File: config.mk
export PLATFORM = ihp-sg13g2
export DESIGN_NAME = uart_paddle_ctrl_flat
export DESIGN_NICKNAME = d
export VERILOG_FILES = /design/src/rtl/uart_paddle_ctrl_pkg.sv /design/src/rtl/uart_paddle_ctrl_if.sv /design/src/rtl/uart_paddle_ctrl_hold_fsm.sv /design/src/rtl/uart_paddle_ctrl.sv /design/src/flat_wrapper.sv
export SDC_FILE = /design/constraint.sdc
export NUM_CORES = 1
export LEC_CHECK = 0
export BUFFER_PORTS_ARGS = -buffer_cell sg13g2_buf_2
export CORE_UTILIZATION = 59
export CTS_CLUSTER_SIZE = 8
export DETAILED_ROUTE_END_ITERATION = 8
export PLACE_DENSITY = 0.83
export REMOVE_ABC_BUFFERS = 1
export SETUP_SLACK_MARGIN = 0.3
export SLEW_MARGIN = 30
export SYNTH_ARGS = -nofsm -noshare
export SYNTH_HDL_FRONTEND = slang
export SYNTH_SLANG_ARGS = --single-unit
File: constraint.sdc
create_clock -name clk_in -period 2.17 [get_ports clk_in]
set_input_delay 0 -clock clk_in [delete_from_list [all_inputs] [get_ports clk_in]]
set_output_delay 0 -clock clk_in [all_outputs]
set_load 0.02 [all_outputs]
File: src/rtl/uart_paddle_ctrl_pkg.sv
// Shared key constants, command and paddle-state encodings for the UART paddle controller.
package pong_uart_pkg;

  localparam logic [7:0] KEY_P1_UP_LC   = 8'h77;  // 'w'
  localparam logic [7:0] KEY_P1_UP_UC   = 8'h57;  // 'W'
  localparam logic [7:0] KEY_P1_DN_LC   = 8'h73;  // 's'
  localparam logic [7:0] KEY_P1_DN_UC   = 8'h53;  // 'S'
  localparam logic [7:0] KEY_P2_UP_LC   = 8'h6F;  // 'o'
  localparam logic [7:0] KEY_P2_UP_UC   = 8'h4F;  // 'O'
  localparam logic [7:0] KEY_P2_DN_LC   = 8'h6C;  // 'l'
  localparam logic [7:0] KEY_P2_DN_UC   = 8'h4C;  // 'L'
  localparam logic [7:0] KEY_PAUSE      = 8'h20;  // space has no case
  localparam logic [7:0] KEY_RESTART_LC = 8'h72;  // 'r'
  localparam logic [7:0] KEY_RESTART_UC = 8'h52;  // 'R'

  typedef enum logic [1:0] {
    IDLE = 2'b00,
    UP   = 2'b01,
    DOWN = 2'b10
  } paddle_state_e;

  typedef enum logic [2:0] {
    CMD_NONE,
    CMD_P1_UP,
    CMD_P1_DN,
    CMD_P2_UP,
    CMD_P2_DN,
    CMD_PAUSE,
    CMD_RESTART
  } cmd_e;

  function automatic cmd_e decode_key(input logic [7:0] key);
    case (key)
      KEY_P1_UP_LC,   KEY_P1_UP_UC:   return CMD_P1_UP;
      KEY_P1_DN_LC,   KEY_P1_DN_UC:   return CMD_P1_DN;
      KEY_P2_UP_LC,   KEY_P2_UP_UC:   return CMD_P2_UP;
      KEY_P2_DN_LC,   KEY_P2_DN_UC:   return CMD_P2_DN;
      KEY_PAUSE:                      return CMD_PAUSE;
      KEY_RESTART_LC, KEY_RESTART_UC: return CMD_RESTART;
      default:                        return CMD_NONE;
    endcase
  endfunction

endpackage

File: src/rtl/uart_paddle_ctrl_if.sv
// Byte input from the UART receiver plus the paddle/game command outputs.
// bad_byte_cnt exists only when UART_BAD_BYTE_CNT_EN is defined.
interface uart_paddle_ctrl_if;
  logic       data_valid;
  logic [7:0] data_byte;
  logic       p1_up;
  logic       p1_down;
  logic       p2_up;
  logic       p2_down;
  logic       paused;
  logic       game_rst;
`ifdef UART_BAD_BYTE_CNT_EN
  logic [7:0] bad_byte_cnt;

  modport master (output data_valid, data_byte,
                  input  p1_up, p1_down, p2_up, p2_down, paused, game_rst, bad_byte_cnt);
  modport slave  (input  data_valid, data_byte,
                  output p1_up, p1_down, p2_up, p2_down, paused, game_rst, bad_byte_cnt);
`else
  modport master (output data_valid, data_byte,
                  input  p1_up, p1_down, p2_up, p2_down, paused, game_rst);
  modport slave  (input  data_valid, data_byte,
                  output p1_up, p1_down, p2_up, p2_down, paused, game_rst);
`endif
endinterface

File: src/rtl/uart_paddle_ctrl_hold_fsm.sv
// Per-player IDLE/UP/DOWN FSM; a motion key holds its direction for HOLD_CYCLES clocks.
module paddle_hold_fsm
  import pong_uart_pkg::*;
#(
  parameter int HOLD_CYCLES = 2_500_000
) (
  input  logic clk_in,
  input  logic rst_in,
  input  logic key_up,
  input  logic key_dn,
  input  logic force_idle,
  output logic up,
  output logic down
);

  localparam int              CW        = $clog2(HOLD_CYCLES);
  localparam logic [CW-1:0]   HOLD_LOAD = CW'(HOLD_CYCLES - 1);

  paddle_state_e state, state_nxt;
  logic [CW-1:0] hold_cnt, hold_nxt;

  // NOTE: sequential state uses <= so every register samples pre-edge values.
  always_ff @(posedge clk_in or posedge rst_in) begin
    if (rst_in) begin
      state    <= IDLE;
      hold_cnt <= '0;
    end else begin
      state    <= state_nxt;
      hold_cnt <= hold_nxt;
    end
  end

  // NOTE: defaults first so no path leaves state_nxt/hold_nxt unassigned (no latch).
  always_comb begin
    state_nxt = state;
    hold_nxt  = hold_cnt;
    if (force_idle) begin
      state_nxt = IDLE;
      hold_nxt  = '0;
    end else if (key_up) begin
      state_nxt = UP;
      hold_nxt  = HOLD_LOAD;
    end else if (key_dn) begin
      state_nxt = DOWN;
      hold_nxt  = HOLD_LOAD;
    end else if (state != IDLE) begin
      if (hold_cnt == '0) state_nxt = IDLE;
      else                hold_nxt  = hold_cnt - CW'(1);
    end
  end

  always_comb begin
    up   = (state == UP);
    down = (state == DOWN);
  end

endmodule

File: src/rtl/uart_paddle_ctrl.sv
// UART key decoder for pong: data_valid edge detect, pause/restart and two paddle hold FSMs.
// Define UART_BAD_BYTE_CNT_EN to add the saturating unrecognised-byte counter.
module uart_paddle_ctrl
  import pong_uart_pkg::*;
#(
  parameter int HOLD_CYCLES = 2_500_000
) (
  input  logic             clk_in,
  input  logic             rst_in,
  uart_paddle_ctrl_if.slave bus
);

  logic dv_q;
  logic accept;
  cmd_e cmd;
  logic paused_q;
  logic game_rst_q;
  logic force_idle;
  logic p1_key_up, p1_key_dn, p2_key_up, p2_key_dn;

  always_ff @(posedge clk_in or posedge rst_in) begin
    if (rst_in) dv_q <= 1'b0;
    else        dv_q <= bus.data_valid;
  end

  // A long data_valid pulse is a single byte: only its rising edge is accepted.
  assign accept = bus.data_valid & ~dv_q;
  assign cmd    = accept ? decode_key(bus.data_byte) : CMD_NONE;

  always_comb begin
    p1_key_up  = (cmd == CMD_P1_UP) & ~paused_q;
    p1_key_dn  = (cmd == CMD_P1_DN) & ~paused_q;
    p2_key_up  = (cmd == CMD_P2_UP) & ~paused_q;
    p2_key_dn  = (cmd == CMD_P2_DN) & ~paused_q;
    force_idle = (cmd == CMD_RESTART) | ((cmd == CMD_PAUSE) & ~paused_q);
  end

  always_ff @(posedge clk_in or posedge rst_in) begin
    if (rst_in) begin
      paused_q   <= 1'b0;
      game_rst_q <= 1'b0;
    end else begin
      game_rst_q <= (cmd == CMD_RESTART);
      if (cmd == CMD_RESTART)    paused_q <= 1'b0;
      else if (cmd == CMD_PAUSE) paused_q <= ~paused_q;
    end
  end

  assign bus.paused   = paused_q;
  assign bus.game_rst = game_rst_q;

`ifdef UART_BAD_BYTE_CNT_EN
  logic [7:0] bad_cnt_q;

  always_ff @(posedge clk_in or posedge rst_in) begin
    if (rst_in)
      bad_cnt_q <= '0;
    else if (accept && cmd == CMD_NONE && bad_cnt_q != 8'hFF)
      bad_cnt_q <= bad_cnt_q + 8'd1;
  end

  assign bus.bad_byte_cnt = bad_cnt_q;
`endif

  paddle_hold_fsm #(.HOLD_CYCLES(HOLD_CYCLES)) u_p1 (
    .clk_in     (clk_in),
    .rst_in     (rst_in),
    .key_up     (p1_key_up),
    .key_dn     (p1_key_dn),
    .force_idle (force_idle),
    .up         (bus.p1_up),
    .down       (bus.p1_down)
  );

  paddle_hold_fsm #(.HOLD_CYCLES(HOLD_CYCLES)) u_p2 (
    .clk_in     (clk_in),
    .rst_in     (rst_in),
    .key_up     (p2_key_up),
    .key_dn     (p2_key_dn),
    .force_idle (force_idle),
    .up         (bus.p2_up),
    .down       (bus.p2_down)
  );

endmodule
File: src/flat_wrapper.sv
// flat-port wrapper written by rule: the top's interface ports become plain ports
module uart_paddle_ctrl_flat import pong_uart_pkg::*;
#(
  parameter int HOLD_CYCLES = 2_500_000
)
  (clk_in, rst_in, bus_data_valid, bus_data_byte, bus_p1_up, bus_p1_down, bus_p2_up, bus_p2_down, bus_paused, bus_game_rst);
  uart_paddle_ctrl_if bus_i ();
  input  logic clk_in;
  input  logic rst_in;
  input wire logic [$bits(bus_i.data_valid)-1:0] bus_data_valid;
  input wire logic [$bits(bus_i.data_byte)-1:0] bus_data_byte;
  output wire logic [$bits(bus_i.p1_up)-1:0] bus_p1_up;
  output wire logic [$bits(bus_i.p1_down)-1:0] bus_p1_down;
  output wire logic [$bits(bus_i.p2_up)-1:0] bus_p2_up;
  output wire logic [$bits(bus_i.p2_down)-1:0] bus_p2_down;
  output wire logic [$bits(bus_i.paused)-1:0] bus_paused;
  output wire logic [$bits(bus_i.game_rst)-1:0] bus_game_rst;
  assign bus_i.data_valid = bus_data_valid;
  assign bus_i.data_byte = bus_data_byte;
  assign bus_p1_up = bus_i.p1_up;
  assign bus_p1_down = bus_i.p1_down;
  assign bus_p2_up = bus_i.p2_up;
  assign bus_p2_down = bus_i.p2_down;
  assign bus_paused = bus_i.paused;
  assign bus_game_rst = bus_i.game_rst;
  uart_paddle_ctrl #(.HOLD_CYCLES(HOLD_CYCLES)) u_core (.clk_in(clk_in), .rst_in(rst_in), .bus(bus_i));
endmodule
==> key figures, run 1 <==
Outcome
  • Status: completed

Final layout
  • # fillers: 434
  • Number of antenna diodes: 0
  • Ratio of cells with drive above 1 in the final layout: ~8.1%
  • Fin cells: between 300 and 400
  • Nets: approximately 370
  • Finished Core Util: approximately 65%
  • P&R area growth vs syn: 7.76%

Timing
  • Unrepaired setup endpoints after global routing: false
  • Slew @ Worst Pin: 0.382 ns
  • Clock Skews: roughly 0.0051 ns
  • Endpoints failing setup: 0
  • Fmax: roughly 600 MHz
  • Setup TNS: 0 ns
  • Hold Worst Slack: 0.0361 ns
  • Final Hold Vio Count: 0
  • Pins over their fanout limit: 0
  • Min Clock Period, post-route: 1.66 ns
  • Fin crit share: roughly three quarters
  • Worst slew margin: a little over four fifths
  • Slew Viols, Final: 0

Worst setup path
  • Cell Chain, Critical Path: nor4_1, nand4_1, o21ai_1, nand2b_2, buf_1, buf_1, mux2_1
  • Worst r2r path cells: 7
  • Crit Path Class: flip-flop to flip-flop
  • Max incr delay on CP: between 0.3 and 0.4 ns
  • Worst Path Arrival: approximately 1.8 ns
  • R2r endpoint: u_core.u_p1.hold_cnt[0]$_DFFE_PP0P_
  • Crit. End Element: flip-flop
  • R2R Setup Slk: just over 0.5 ns
  • Largest fanout on the critical path: 7
  • Slowest CP cell: nor4_1
  • Crit start category: flip-flop
  • Critical path required time: between 2 and 2.5 ns
  • Reg-to-reg startpoint: u_core.u_p1.hold_cnt[15]$_DFFE_PP0P_
  • CP most frequent cell: buf_1

Clocking
  • Clock Tree Buf Depth: 2
  • CTS Root Cell: buf_4
  • CTS resizes: 0
  • Worst-path clk slew: about 0.050 ns
  • CTS tree: built
  • Clk sinks: 51
  • CTS Buf Count: 9
  • Worst-Skew Late Latency: between 0.2 and 0.25 ns
  • H-tree depth: 3

Floorplan
  • Num rows: 24
  • Die area: around 16,000 µm²
  • IO Count: 17
  • Vert. Die Dim: 128 µm
  • Initial core utilization: between 60% and 70%
  • TAP cells: 0
  • Placeable Area: ~8400 µm²
  • Die W: between 100 and 150 µm

Synthesis
  • Synth cell types: 30
  • Post-synthesis register bit count: 51
  • Post-Synthesis Cells: approximately 320
  • Sequential area share after synthesis: between 40% and 50%
  • Netlist area before placement: ~5100 µm²
  • Syn Area/Cell: about 16 µm²
  • Ys Warns: 1

Hold path
  • Hold Path Class: primary input to flip-flop
  • Hold worst-path end: u_core.bus.game_rst$_DFF_PP0_
  • Hold depth: 3
  • Worst hold start: bus_data_byte[4]

Global route
  • Vias in the first global route: 2,318
  • Global-route wire length before repair: about 14,000 µm
  • GRT Total Usage: between 7 and 8%
  • Pin count of the biggest net entering global routing: 9
  • Metal4 Use GR: 0%
  • Busiest grt layer: Metal2
  • Initial antenna violation count: 0
  • Metal3 Use GR: roughly a tenth
  • Gr ovfl total: 0
  • GRT Metal2 Usage: between 10% and 20%

Detailed routing
  • Total Wirelength: around 8000 µm
  • WL/cell: approximately 22 µm
  • DR pass1 iterations: 4
  • Drt drc: 0
  • Iter 0 DRT Violations: 156
  • Via density: about 6.4
  • DR vias: 2,302
  • Antenna-violating nets left: 0

Power
  • PwrDens: around 380 nW/µm²
  • Peak VDD IR: 0.00306 V
  • Leakage power: 206 nW
  • Total chip power: 2.07 mW

Place
  • Inst Count DP: 343
  • PortBufs: 16
  • Hpwl dp: about 6100 µm
  • Gpl congestion: around 0.45

Job
  • MaxCap Viol Count: 0
==> placed cells by master (no fill, tap or decap), types with 2 or more instances in the layout <==
master,count
or3_1,5
and4_1,2
inv_1,15
a21o_1,4
nor4_1,10
dfrbpq_1,51
nand3b_1,5
nand2_1,29
nor2_1,34
xnor2_1,17
or4_1,4
nand3_1,12
a21oi_1,39
xor2_1,7
and2_1,3
nor3_1,18
nand4_1,5
o21ai_1,17
buf_1,19
or2_1,5
buf_4,9
nand2b_1,12
nor4_2,2
nor2b_1,8
a22oi_1,5
buf_2,17
==> layout make-up <==
| cell class | count | area (µm²) | area share (%) |
|---|---|---|---|
| timing repair buffer | 37 | 308 | 5.66 |
| sequential | 51 | 2500 | 45.9 |
| multi-input combinational | 247 | 2430 | 44.6 |
| clock inverter | 5 | 27.2 | 0.500 |
| clock buffer | 9 | 131 | 2.40 |
| inverter | 10 | 54.4 | 1.00 |
==> cell families after synthesis <==
family          count (synthesis)  synth area share [%]
compound gates                 66                  12.4
flops                          51                  49.4
mux                             1                 0.359
simple gates                  156                  28.3
xor+xnor                       24                  6.89
buf+inv                        19                  2.55
==> Yosys cell counts <==
cell	n	area [µm²]
nor4_2	2	43.5
a22oi_1	5	54.2
xnor2_1	17	247
nor2_1	34	247
nor4_1	10	109
nand3_1	12	109
nand4_1	5	54.4
nor3_1	18	163
a21oi_1	39	354
nand2_1	29	210
inv_1	10	54.4
or3_1	5	63.5
nand3b_1	5	63.5
nand2b_2	1	14.5
buf_2	1	9.07
and3_1	1	12.7
and4_1	2	29.0
o21ai_1	17	154
dfrbpq_1	51	2500
nand2b_1	12	109
a221oi_1	1	14.5
or4_1	4	58.1
xor2_1	7	102
or2_1	5	45.4
buf_4	1	14.5
nor2b_1	8	72.6
mux2_1	1	18.1
and2_1	3	27.2
a21o_1	4	50.8
buf_1	7	50.8
==> metrics by stage <==
step,cell area [µm²],worst slack (ns)
6_report,5450,0.509
5_1_grt,5450,0.395
4_1_cts,5440,0.443
3_5_place_dp,5260,0.467
3_3_place_gp,5260,0.526
2_1_floorplan,4980,0.669
==> metal layers <==
layer / up-vias / wire length, µm
Metal5: - / 0
Metal4: 0 / 169
Metal3: 36 / 3310
Metal2: 1034 / 4530
Metal1: 1232 / -
==> state kept, by name, summed over array words and instances (netlist names) <==
| register | count |
|---|---|
| u_core.u_p2.state | 2 |
| u_core.dv_q | 1 |
| u_core.bus.paused | 1 |
| u_core.u_p1.hold_cnt | 22 |
| u_core.u_p1.state | 2 |
| u_core.u_p2.hold_cnt | 22 |
| u_core.bus.game_rst | 1 |
==> timing repair <==
item,CTS,global route
hold buffers,1,0
setup endpoints to repair,0,3
setup buffers,0,1
endpoints found under the hold margin,1,0
==> power by group <==
group	switching (mW)	total, mW	internal [mW]
Clock	0.205	0.365	0.160
Sequential	0.0856	1.48	1.39
Combinational	0.118	0.228	0.110
Total	0.408	2.07	1.66
==> worst max path at each step <==
| stage | from | end | slack, ns |
|---|---|---|---|
| 6_report | u_core.u_p1.hold_cnt[15]$_DFFE_PP0P_ | u_core.u_p1.hold_cnt[0]$_DFFE_PP0P_ | 0.51 |
| 5_1_grt | u_core.u_p1.hold_cnt[0]$_DFFE_PP0P_ | u_core.u_p1.hold_cnt[0]$_DFFE_PP0P_ | 0.39 |
| 4_1_cts | u_core.u_p1.hold_cnt[14]$_DFFE_PP0P_ | u_core.u_p1.hold_cnt[0]$_DFFE_PP0P_ | 0.44 |
| 3_5_place_dp | u_core.u_p1.hold_cnt[15]$_DFFE_PP0P_ | u_core.u_p1.hold_cnt[0]$_DFFE_PP0P_ | 0.47 |
| 3_3_place_gp | u_core.u_p1.hold_cnt[0]$_DFFE_PP0P_ | u_core.u_p1.hold_cnt[0]$_DFFE_PP0P_ | 0.53 |
| 2_1_floorplan | u_core.u_p1.hold_cnt[0]$_DFFE_PP0P_ | u_core.u_p1.hold_cnt[18]$_DFFE_PP0P_ | 0.67 |
==> worst max-delay path: cells and delay by family (launching register included) <==
| family | cells | cell delay [ns] |
|---|---|---|
| compound gates | 1 | 0.19 |
| buf+inv | 2 | 0.31 |
| flops | 1 | 0.21 |
| mux | 1 | 0.15 |
| simple gates | 3 | 0.68 |
(Power assumes the default switching activity.)
==> run 2: changes to the inputs <==
- clock period: 2.17 -> 1.72 ns (I/O delays scaled with it)
==> key figures, run 2 (synthesized netlist as in run 1, its figures left out) <==
Outcome
  • Status: completed

Clocking
  • Clk sinks: 51
  • CTS tree: built
  • Worst-Skew Late Latency: about 0.23 ns
  • Worst-path clk slew: around 0.05 ns
  • H-tree depth: 3
  • Clock Tree Buf Depth: 2
  • CTS Root Cell: buf_4
  • CTS Buf Count: 9

Global route
  • GRT Total Usage: around 7.6%
  • Gr ovfl total: 0
  • Vias in the first global route: between 2,000 and 2,500
  • Initial antenna violation count: 0
  • Global-route wire length before repair: 14,100 µm
  • Pin count of the biggest net entering global routing: 9

Place
  • PortBufs: 16
  • Gpl congestion: 0.450
  • Place WS: ~0.22 ns
  • Placed cell area: ~5300 µm²
  • Hpwl dp: slightly above 6000 µm

Timing
  • Unrepaired setup endpoints after global routing: true
  • Fmax: between 700 and 800 MHz
  • Setup TNS: 0 ns
  • Worst slew margin: around 85%
  • Hold Worst Slack: around 0.028 ns
  • Slew @ Worst Pin: 0.388 ns
  • Endpoints failing setup: 0
  • Fin crit share: 82.6%
  • Clock Skews: a little over 0.008 ns
  • Min Clock Period, post-route: 1.42 ns
  • Slew Viols, Final: 0
  • Final Hold Vio Count: 0
  • Setup ws final: ~0.3 ns
  • Pins over their fanout limit: 0

Floorplan
  • Die W: 128 µm
  • Die area: 16,300 µm²
  • IO Count: 17
  • Num rows: 24
  • Initial core utilization: between 60 and 70%
  • TAP cells: 0
  • Vert. Die Dim: ~130 µm
  • Placeable Area: roughly 8400 µm²

Worst setup path
  • Slowest CP cell: or4_1
  • Crit Path Class: flip-flop to flip-flop
  • Critical Path Stages: 7
  • Max incr delay on CP: around 0.27 ns
  • CP bufs+invs: 1
  • Largest fanout on the critical path: 4
  • Crit start category: flip-flop
  • Critical path required time: about 1.8 ns
  • Worst r2r path cells: 7
  • Cell Chain, Critical Path: nor4_1, nand3b_1, or4_1, buf_1, and2_1, xnor2_1, a21oi_1
  • Worst Path Arrival: about 1.5 ns
  • CP top delay family: simple AND/OR/NAND/NOR gates
  • Crit. End Element: flip-flop

Final layout
  • Largest regs: u_core.u_p1.hold_cnt (22), u_core.u_p2.hold_cnt (22)
  • Finished Core Util: 68.6%
  • Number of antenna diodes: 0
  • Most frequent cells in the layout: dfrbpq_1, a21oi_1, nor2_1, buf_1, nand2_1
  • P&R area growth vs syn: 13.5%
  • Most common cell after layout, fill and taps aside: dfrbpq_1
  • Ratio of cells with drive above 1 in the final layout: between 10 and 15%
  • Nets: 388
  • # fillers: 424
  • Final Cell Area: approximately 5700 µm²

Detailed routing
  • Metal3 routed WL: about 3300 µm
  • Iter 0 DRT Violations: between 150 and 200
  • Antenna-violating nets left: 0
  • WL/cell: about 23 µm
  • Routed length on Metal2: about 5000 µm
  • DR vias: between 2,000 and 3,000
  • Total Wirelength: between 8000 and 9000 µm
  • WL Metal4: ~570 µm
  • DR pass1 iterations: 4
  • Via density: 6.62
  • Drt drc: 0
  • DR top layer: Metal5

Power
  • Leakage power: around 190 nW
  • Peak VDD IR: roughly 0.0056 V
  • PwrDens: 464 nW/µm²

Hold path
  • Hold Path Class: primary input to flip-flop
  • Hold depth: 3

Job
  • MaxCap Viol Count: 0
## run 2: path summary, 6_finish.rpt
path	startpoint	to	slack (ns)
setup reg to reg	u_core.u_p2.hold_cnt[18]$_DFFE_PP0P_	u_core.u_p2.hold_cnt[1]$_DFFE_PP0P_	0.30
setup / recovery	u_core.u_p2.hold_cnt[18]$_DFFE_PP0P_	u_core.u_p2.hold_cnt[1]$_DFFE_PP0P_	0.30
max in group asynchronous	rst_in	u_core.u_p2.hold_cnt[6]$_DFFE_PP0P_	1.16
min in group asynchronous	rst_in	u_core.u_p1.hold_cnt[16]$_DFFE_PP0P_	0.06
hold reg to reg	u_core.u_p1.state[1]$_DFFE_PP0P_	u_core.u_p1.state[1]$_DFFE_PP0P_	0.32
hold / removal	bus_data_byte[4]	u_core.bus.game_rst$_DFF_PP0_	0.03
## run 2: worst min-delay path, delay by kind of cell
family,cells,cell delay (ns)
buf+inv,2,0.16
simple gates,1,0.06
## run 2: final cells by class
type | instances | area [µm²] | share of cell area [%]
Inverter | 10 | 54.4 | 0.949
Multi-Input combinational cell | 247 | 2540 | 44.3
Clock buffer | 9 | 131 | 2.28
Sequential cell | 51 | 2510 | 43.7
Timing Repair Buffer | 58 | 479 | 8.35
Clock inverter | 5 | 27.2 | 0.474
## run 2: power by group
part | switching (mW) | total [mW] | internal (mW)
registers | 0.128 | 1.89 | 1.76
clock network | 0.260 | 0.462 | 0.202
logic | 0.163 | 0.310 | 0.147
total | 0.551 | 2.66 | 2.11
## run 2: repair_timing
action	in CTS	in global routing
hold buffers	1	0
hold endpoints to repair	1	0
pin swaps	10	10
endpoints found under the setup margin	28	44
setup buffers	11	9
gates resized for setup	5	18
## run 2: routing by layer
| layer | vias up | global-route usage, % |
|---|---|---|
| Metal2 | 1158 | 21.3 |
| Metal1 | 1278 | - |
| Metal3 | 79 | 10.5 |
| Metal4 | 2 | 0.0883 |
| Metal5 | - | 0 |
## run 2: stage by stage
| stage | total power [mW] | std cells |
|---|---|---|
| final | 2.66 | 380 |
| after global routing | 2.77 | 380 |
| after CTS | 2.64 | 371 |
| after detailed placement | 2.18 | 345 |
| after global placement | 2.15 | 345 |
| after floorplan | 2.08 | 308 |
==> run 3: changes to the inputs <==
- CORE_UTILIZATION: 59 -> 54
- PLACE_DENSITY: 0.83 -> 0.8
- clock period: 1.72 -> 1.3 ns (I/O delays scaled with it)
==> key figures, run 3 (synthesized netlist as in run 1, its figures left out) <==
Worst setup path
  • Worst Path Arrival: between 1 and 1.5 ns
  • Crit. End Element: flip-flop
  • Crit start category: flip-flop
  • Largest fanout on the critical path: 5
  • Critical path required time: about 1.4 ns
  • Crit Path Class: flip-flop to flip-flop

Detailed routing
  • WL/cell: around 22 µm
  • DR vias: around 2,800
  • Iter 0 DRT Violations: roughly 200
  • Antenna-violating nets left: 0
  • WL Metal4: around 550 µm
  • DR pass1 iterations: 4
  • Metal3 routed WL: around 3600 µm
  • Drt drc: 0
  • DR top layer: Metal4
  • Routed length on Metal2: roughly 5700 µm
  • Total Wirelength: 9850 µm
  • Via density: about 6.3

Timing
  • Hold Worst Slack: between 0.02 and 0.03 ns
  • Endpoints failing setup: 8
  • Final Hold Vio Count: 0
  • Worst slew margin: between 80% and 90%
  • Fin crit share: 105%
  • Slew Viols, Final: 0
  • Slew @ Worst Pin: roughly 0.33 ns
  • Min Clock Period, post-route: 1.36 ns
  • Unrepaired setup endpoints after global routing: true
  • Setup ws final: -0.0647 ns
  • Fmax: roughly 730 MHz
  • Clock Skews: roughly 0.0066 ns
  • Pins over their fanout limit: 0

Final layout
  • Finished Core Util: between 70 and 80%
  • Fin cells: ~440
  • P&R area growth vs syn: 28.0%
  • Most common cell after layout, fill and taps aside: buf_1
  • # fillers: approximately 400
  • Ratio of cells with drive above 1 in the final layout: a little under a quarter
  • Number of antenna diodes: 0
  • Nets: 446
  • Final Cell Area: around 6500 µm²
  • Most frequent cells in the layout: buf_1, dfrbpq_1, buf_2
  • Largest regs: u_core.u_p1.hold_cnt (22), u_core.u_p2.hold_cnt (22)

Place
  • PortBufs: 16
  • Place WS: -0.0739 ns
  • Hpwl dp: 6760 µm
  • Placed cell area: between 5000 and 6000 µm²
  • Inst Count DP: about 390
  • Gpl congestion: 0.446

Floorplan
  • TAP cells: 0
  • IO Count: 17
  • Initial core utilization: between 50% and 60%
  • Die area: around 17,000 µm²
  • Placeable Area: 9070 µm²
  • Die W: approximately 130 µm
  • Num rows: 25
  • Vert. Die Dim: approximately 130 µm

Outcome
  • Status: finished with violations
  • Failing checks: negative setup slack

Clocking
  • Worst-Skew Late Latency: 0.23 ns
  • CTS tree: built
  • Clk sinks: 51
  • CTS Root Cell: buf_4
  • H-tree depth: 3
  • CTS Buf Count: 9
  • Worst-path clk slew: ~0.050 ns
  • Clock Tree Buf Depth: 2

Power
  • PwrDens: 566 nW/µm²
  • Leakage power: 205 nW
  • Peak VDD IR: 0.00536 V

Job
  • MaxCap Viol Count: 0

Global route
  • Gr ovfl total: 0
  • Pin count of the biggest net entering global routing: 9
  • Global-route wire length before repair: 16,000 µm
  • Initial antenna violation count: 0
  • GRT Total Usage: approximately 8.0%
  • Vias in the first global route: around 2,700

Hold path
  • Hold Path Class: primary input to flip-flop
-- run 3: final timing paths --
check | end | slack, ns | cells after the start | from
worst max register to register | u_core.u_p2.hold_cnt[6]$_DFFE_PP0P_ | -0.06 | 8 | u_core.u_p2.hold_cnt[19]$_DFFE_PP0P_
min in group asynchronous | u_core.u_p2.hold_cnt[17]$_DFFE_PP0P_ | 0.24 | 3 | rst_in
worst min-delay path | u_core.bus.game_rst$_DFF_PP0_ | 0.03 | 3 | bus_data_byte[0]
worst min register to register | u_core.u_p1.hold_cnt[18]$_DFFE_PP0P_ | 0.32 | 2 | u_core.u_p1.hold_cnt[18]$_DFFE_PP0P_
worst max-delay path | u_core.u_p2.hold_cnt[6]$_DFFE_PP0P_ | -0.06 | 8 | u_core.u_p2.hold_cnt[19]$_DFFE_PP0P_
max in group asynchronous | u_core.u_p2.hold_cnt[10]$_DFFE_PP0P_ | 0.80 | 4 | rst_in
-- run 3: repair_timing --
item	in CTS	in global routing
setup buffers	20	11
hold buffers	1	0
resized for setup	57	19
endpoints found under the setup margin	48	49
pin swaps	31	17
hold endpoints to repair	1	0
-- run 3: metal layers --
layer   vias up  GRT usage [%]
Metal5        -              0
Metal4        0              0
Metal1     1392              -
Metal2     1272           23.2
Metal3       93           10.4
-- run 3: per-stage QoR --
| stage | setup TNS, ns | power (mW) |
|---|---|---|
| final | -0.175 | 3.66 |
| after global placement | -0.00125 | 2.91 |
| after CTS | -0.00656 | 3.63 |
| after floorplan | -1.49 | 2.75 |
| after global routing | -2.50 | 3.82 |
| after detailed placement | -0.497 | 2.94 |
-- run 3: critical path, stage by stage (launching register included) --
cell and delay [ns]:
dfrbpq_1 0.21, nor4_2 0.16, nand3b_1 0.16, or4_1 0.27
buf_1 0.10, nand2_2 0.06, buf_1 0.09, o21ai_1 0.08
a21oi_1 0.09
-- run 3: report_power, final --
part	switching [mW]	total, mW	internal, mW
logic	0.309	0.594	0.285
registers	0.127	2.46	2.34
clock network	0.336	0.603	0.267
-- run 3: final cells by class --
cell class                      count  area, µm²  area share (%)
Clock inverter                      5       27.2           0.421
Inverter                           10       54.4           0.842
Multi-Input combinational cell    247       2740            42.4
Sequential cell                    51       2510            38.8
Clock buffer                        9        131            2.02
Timing Repair Buffer              116       1010            15.6
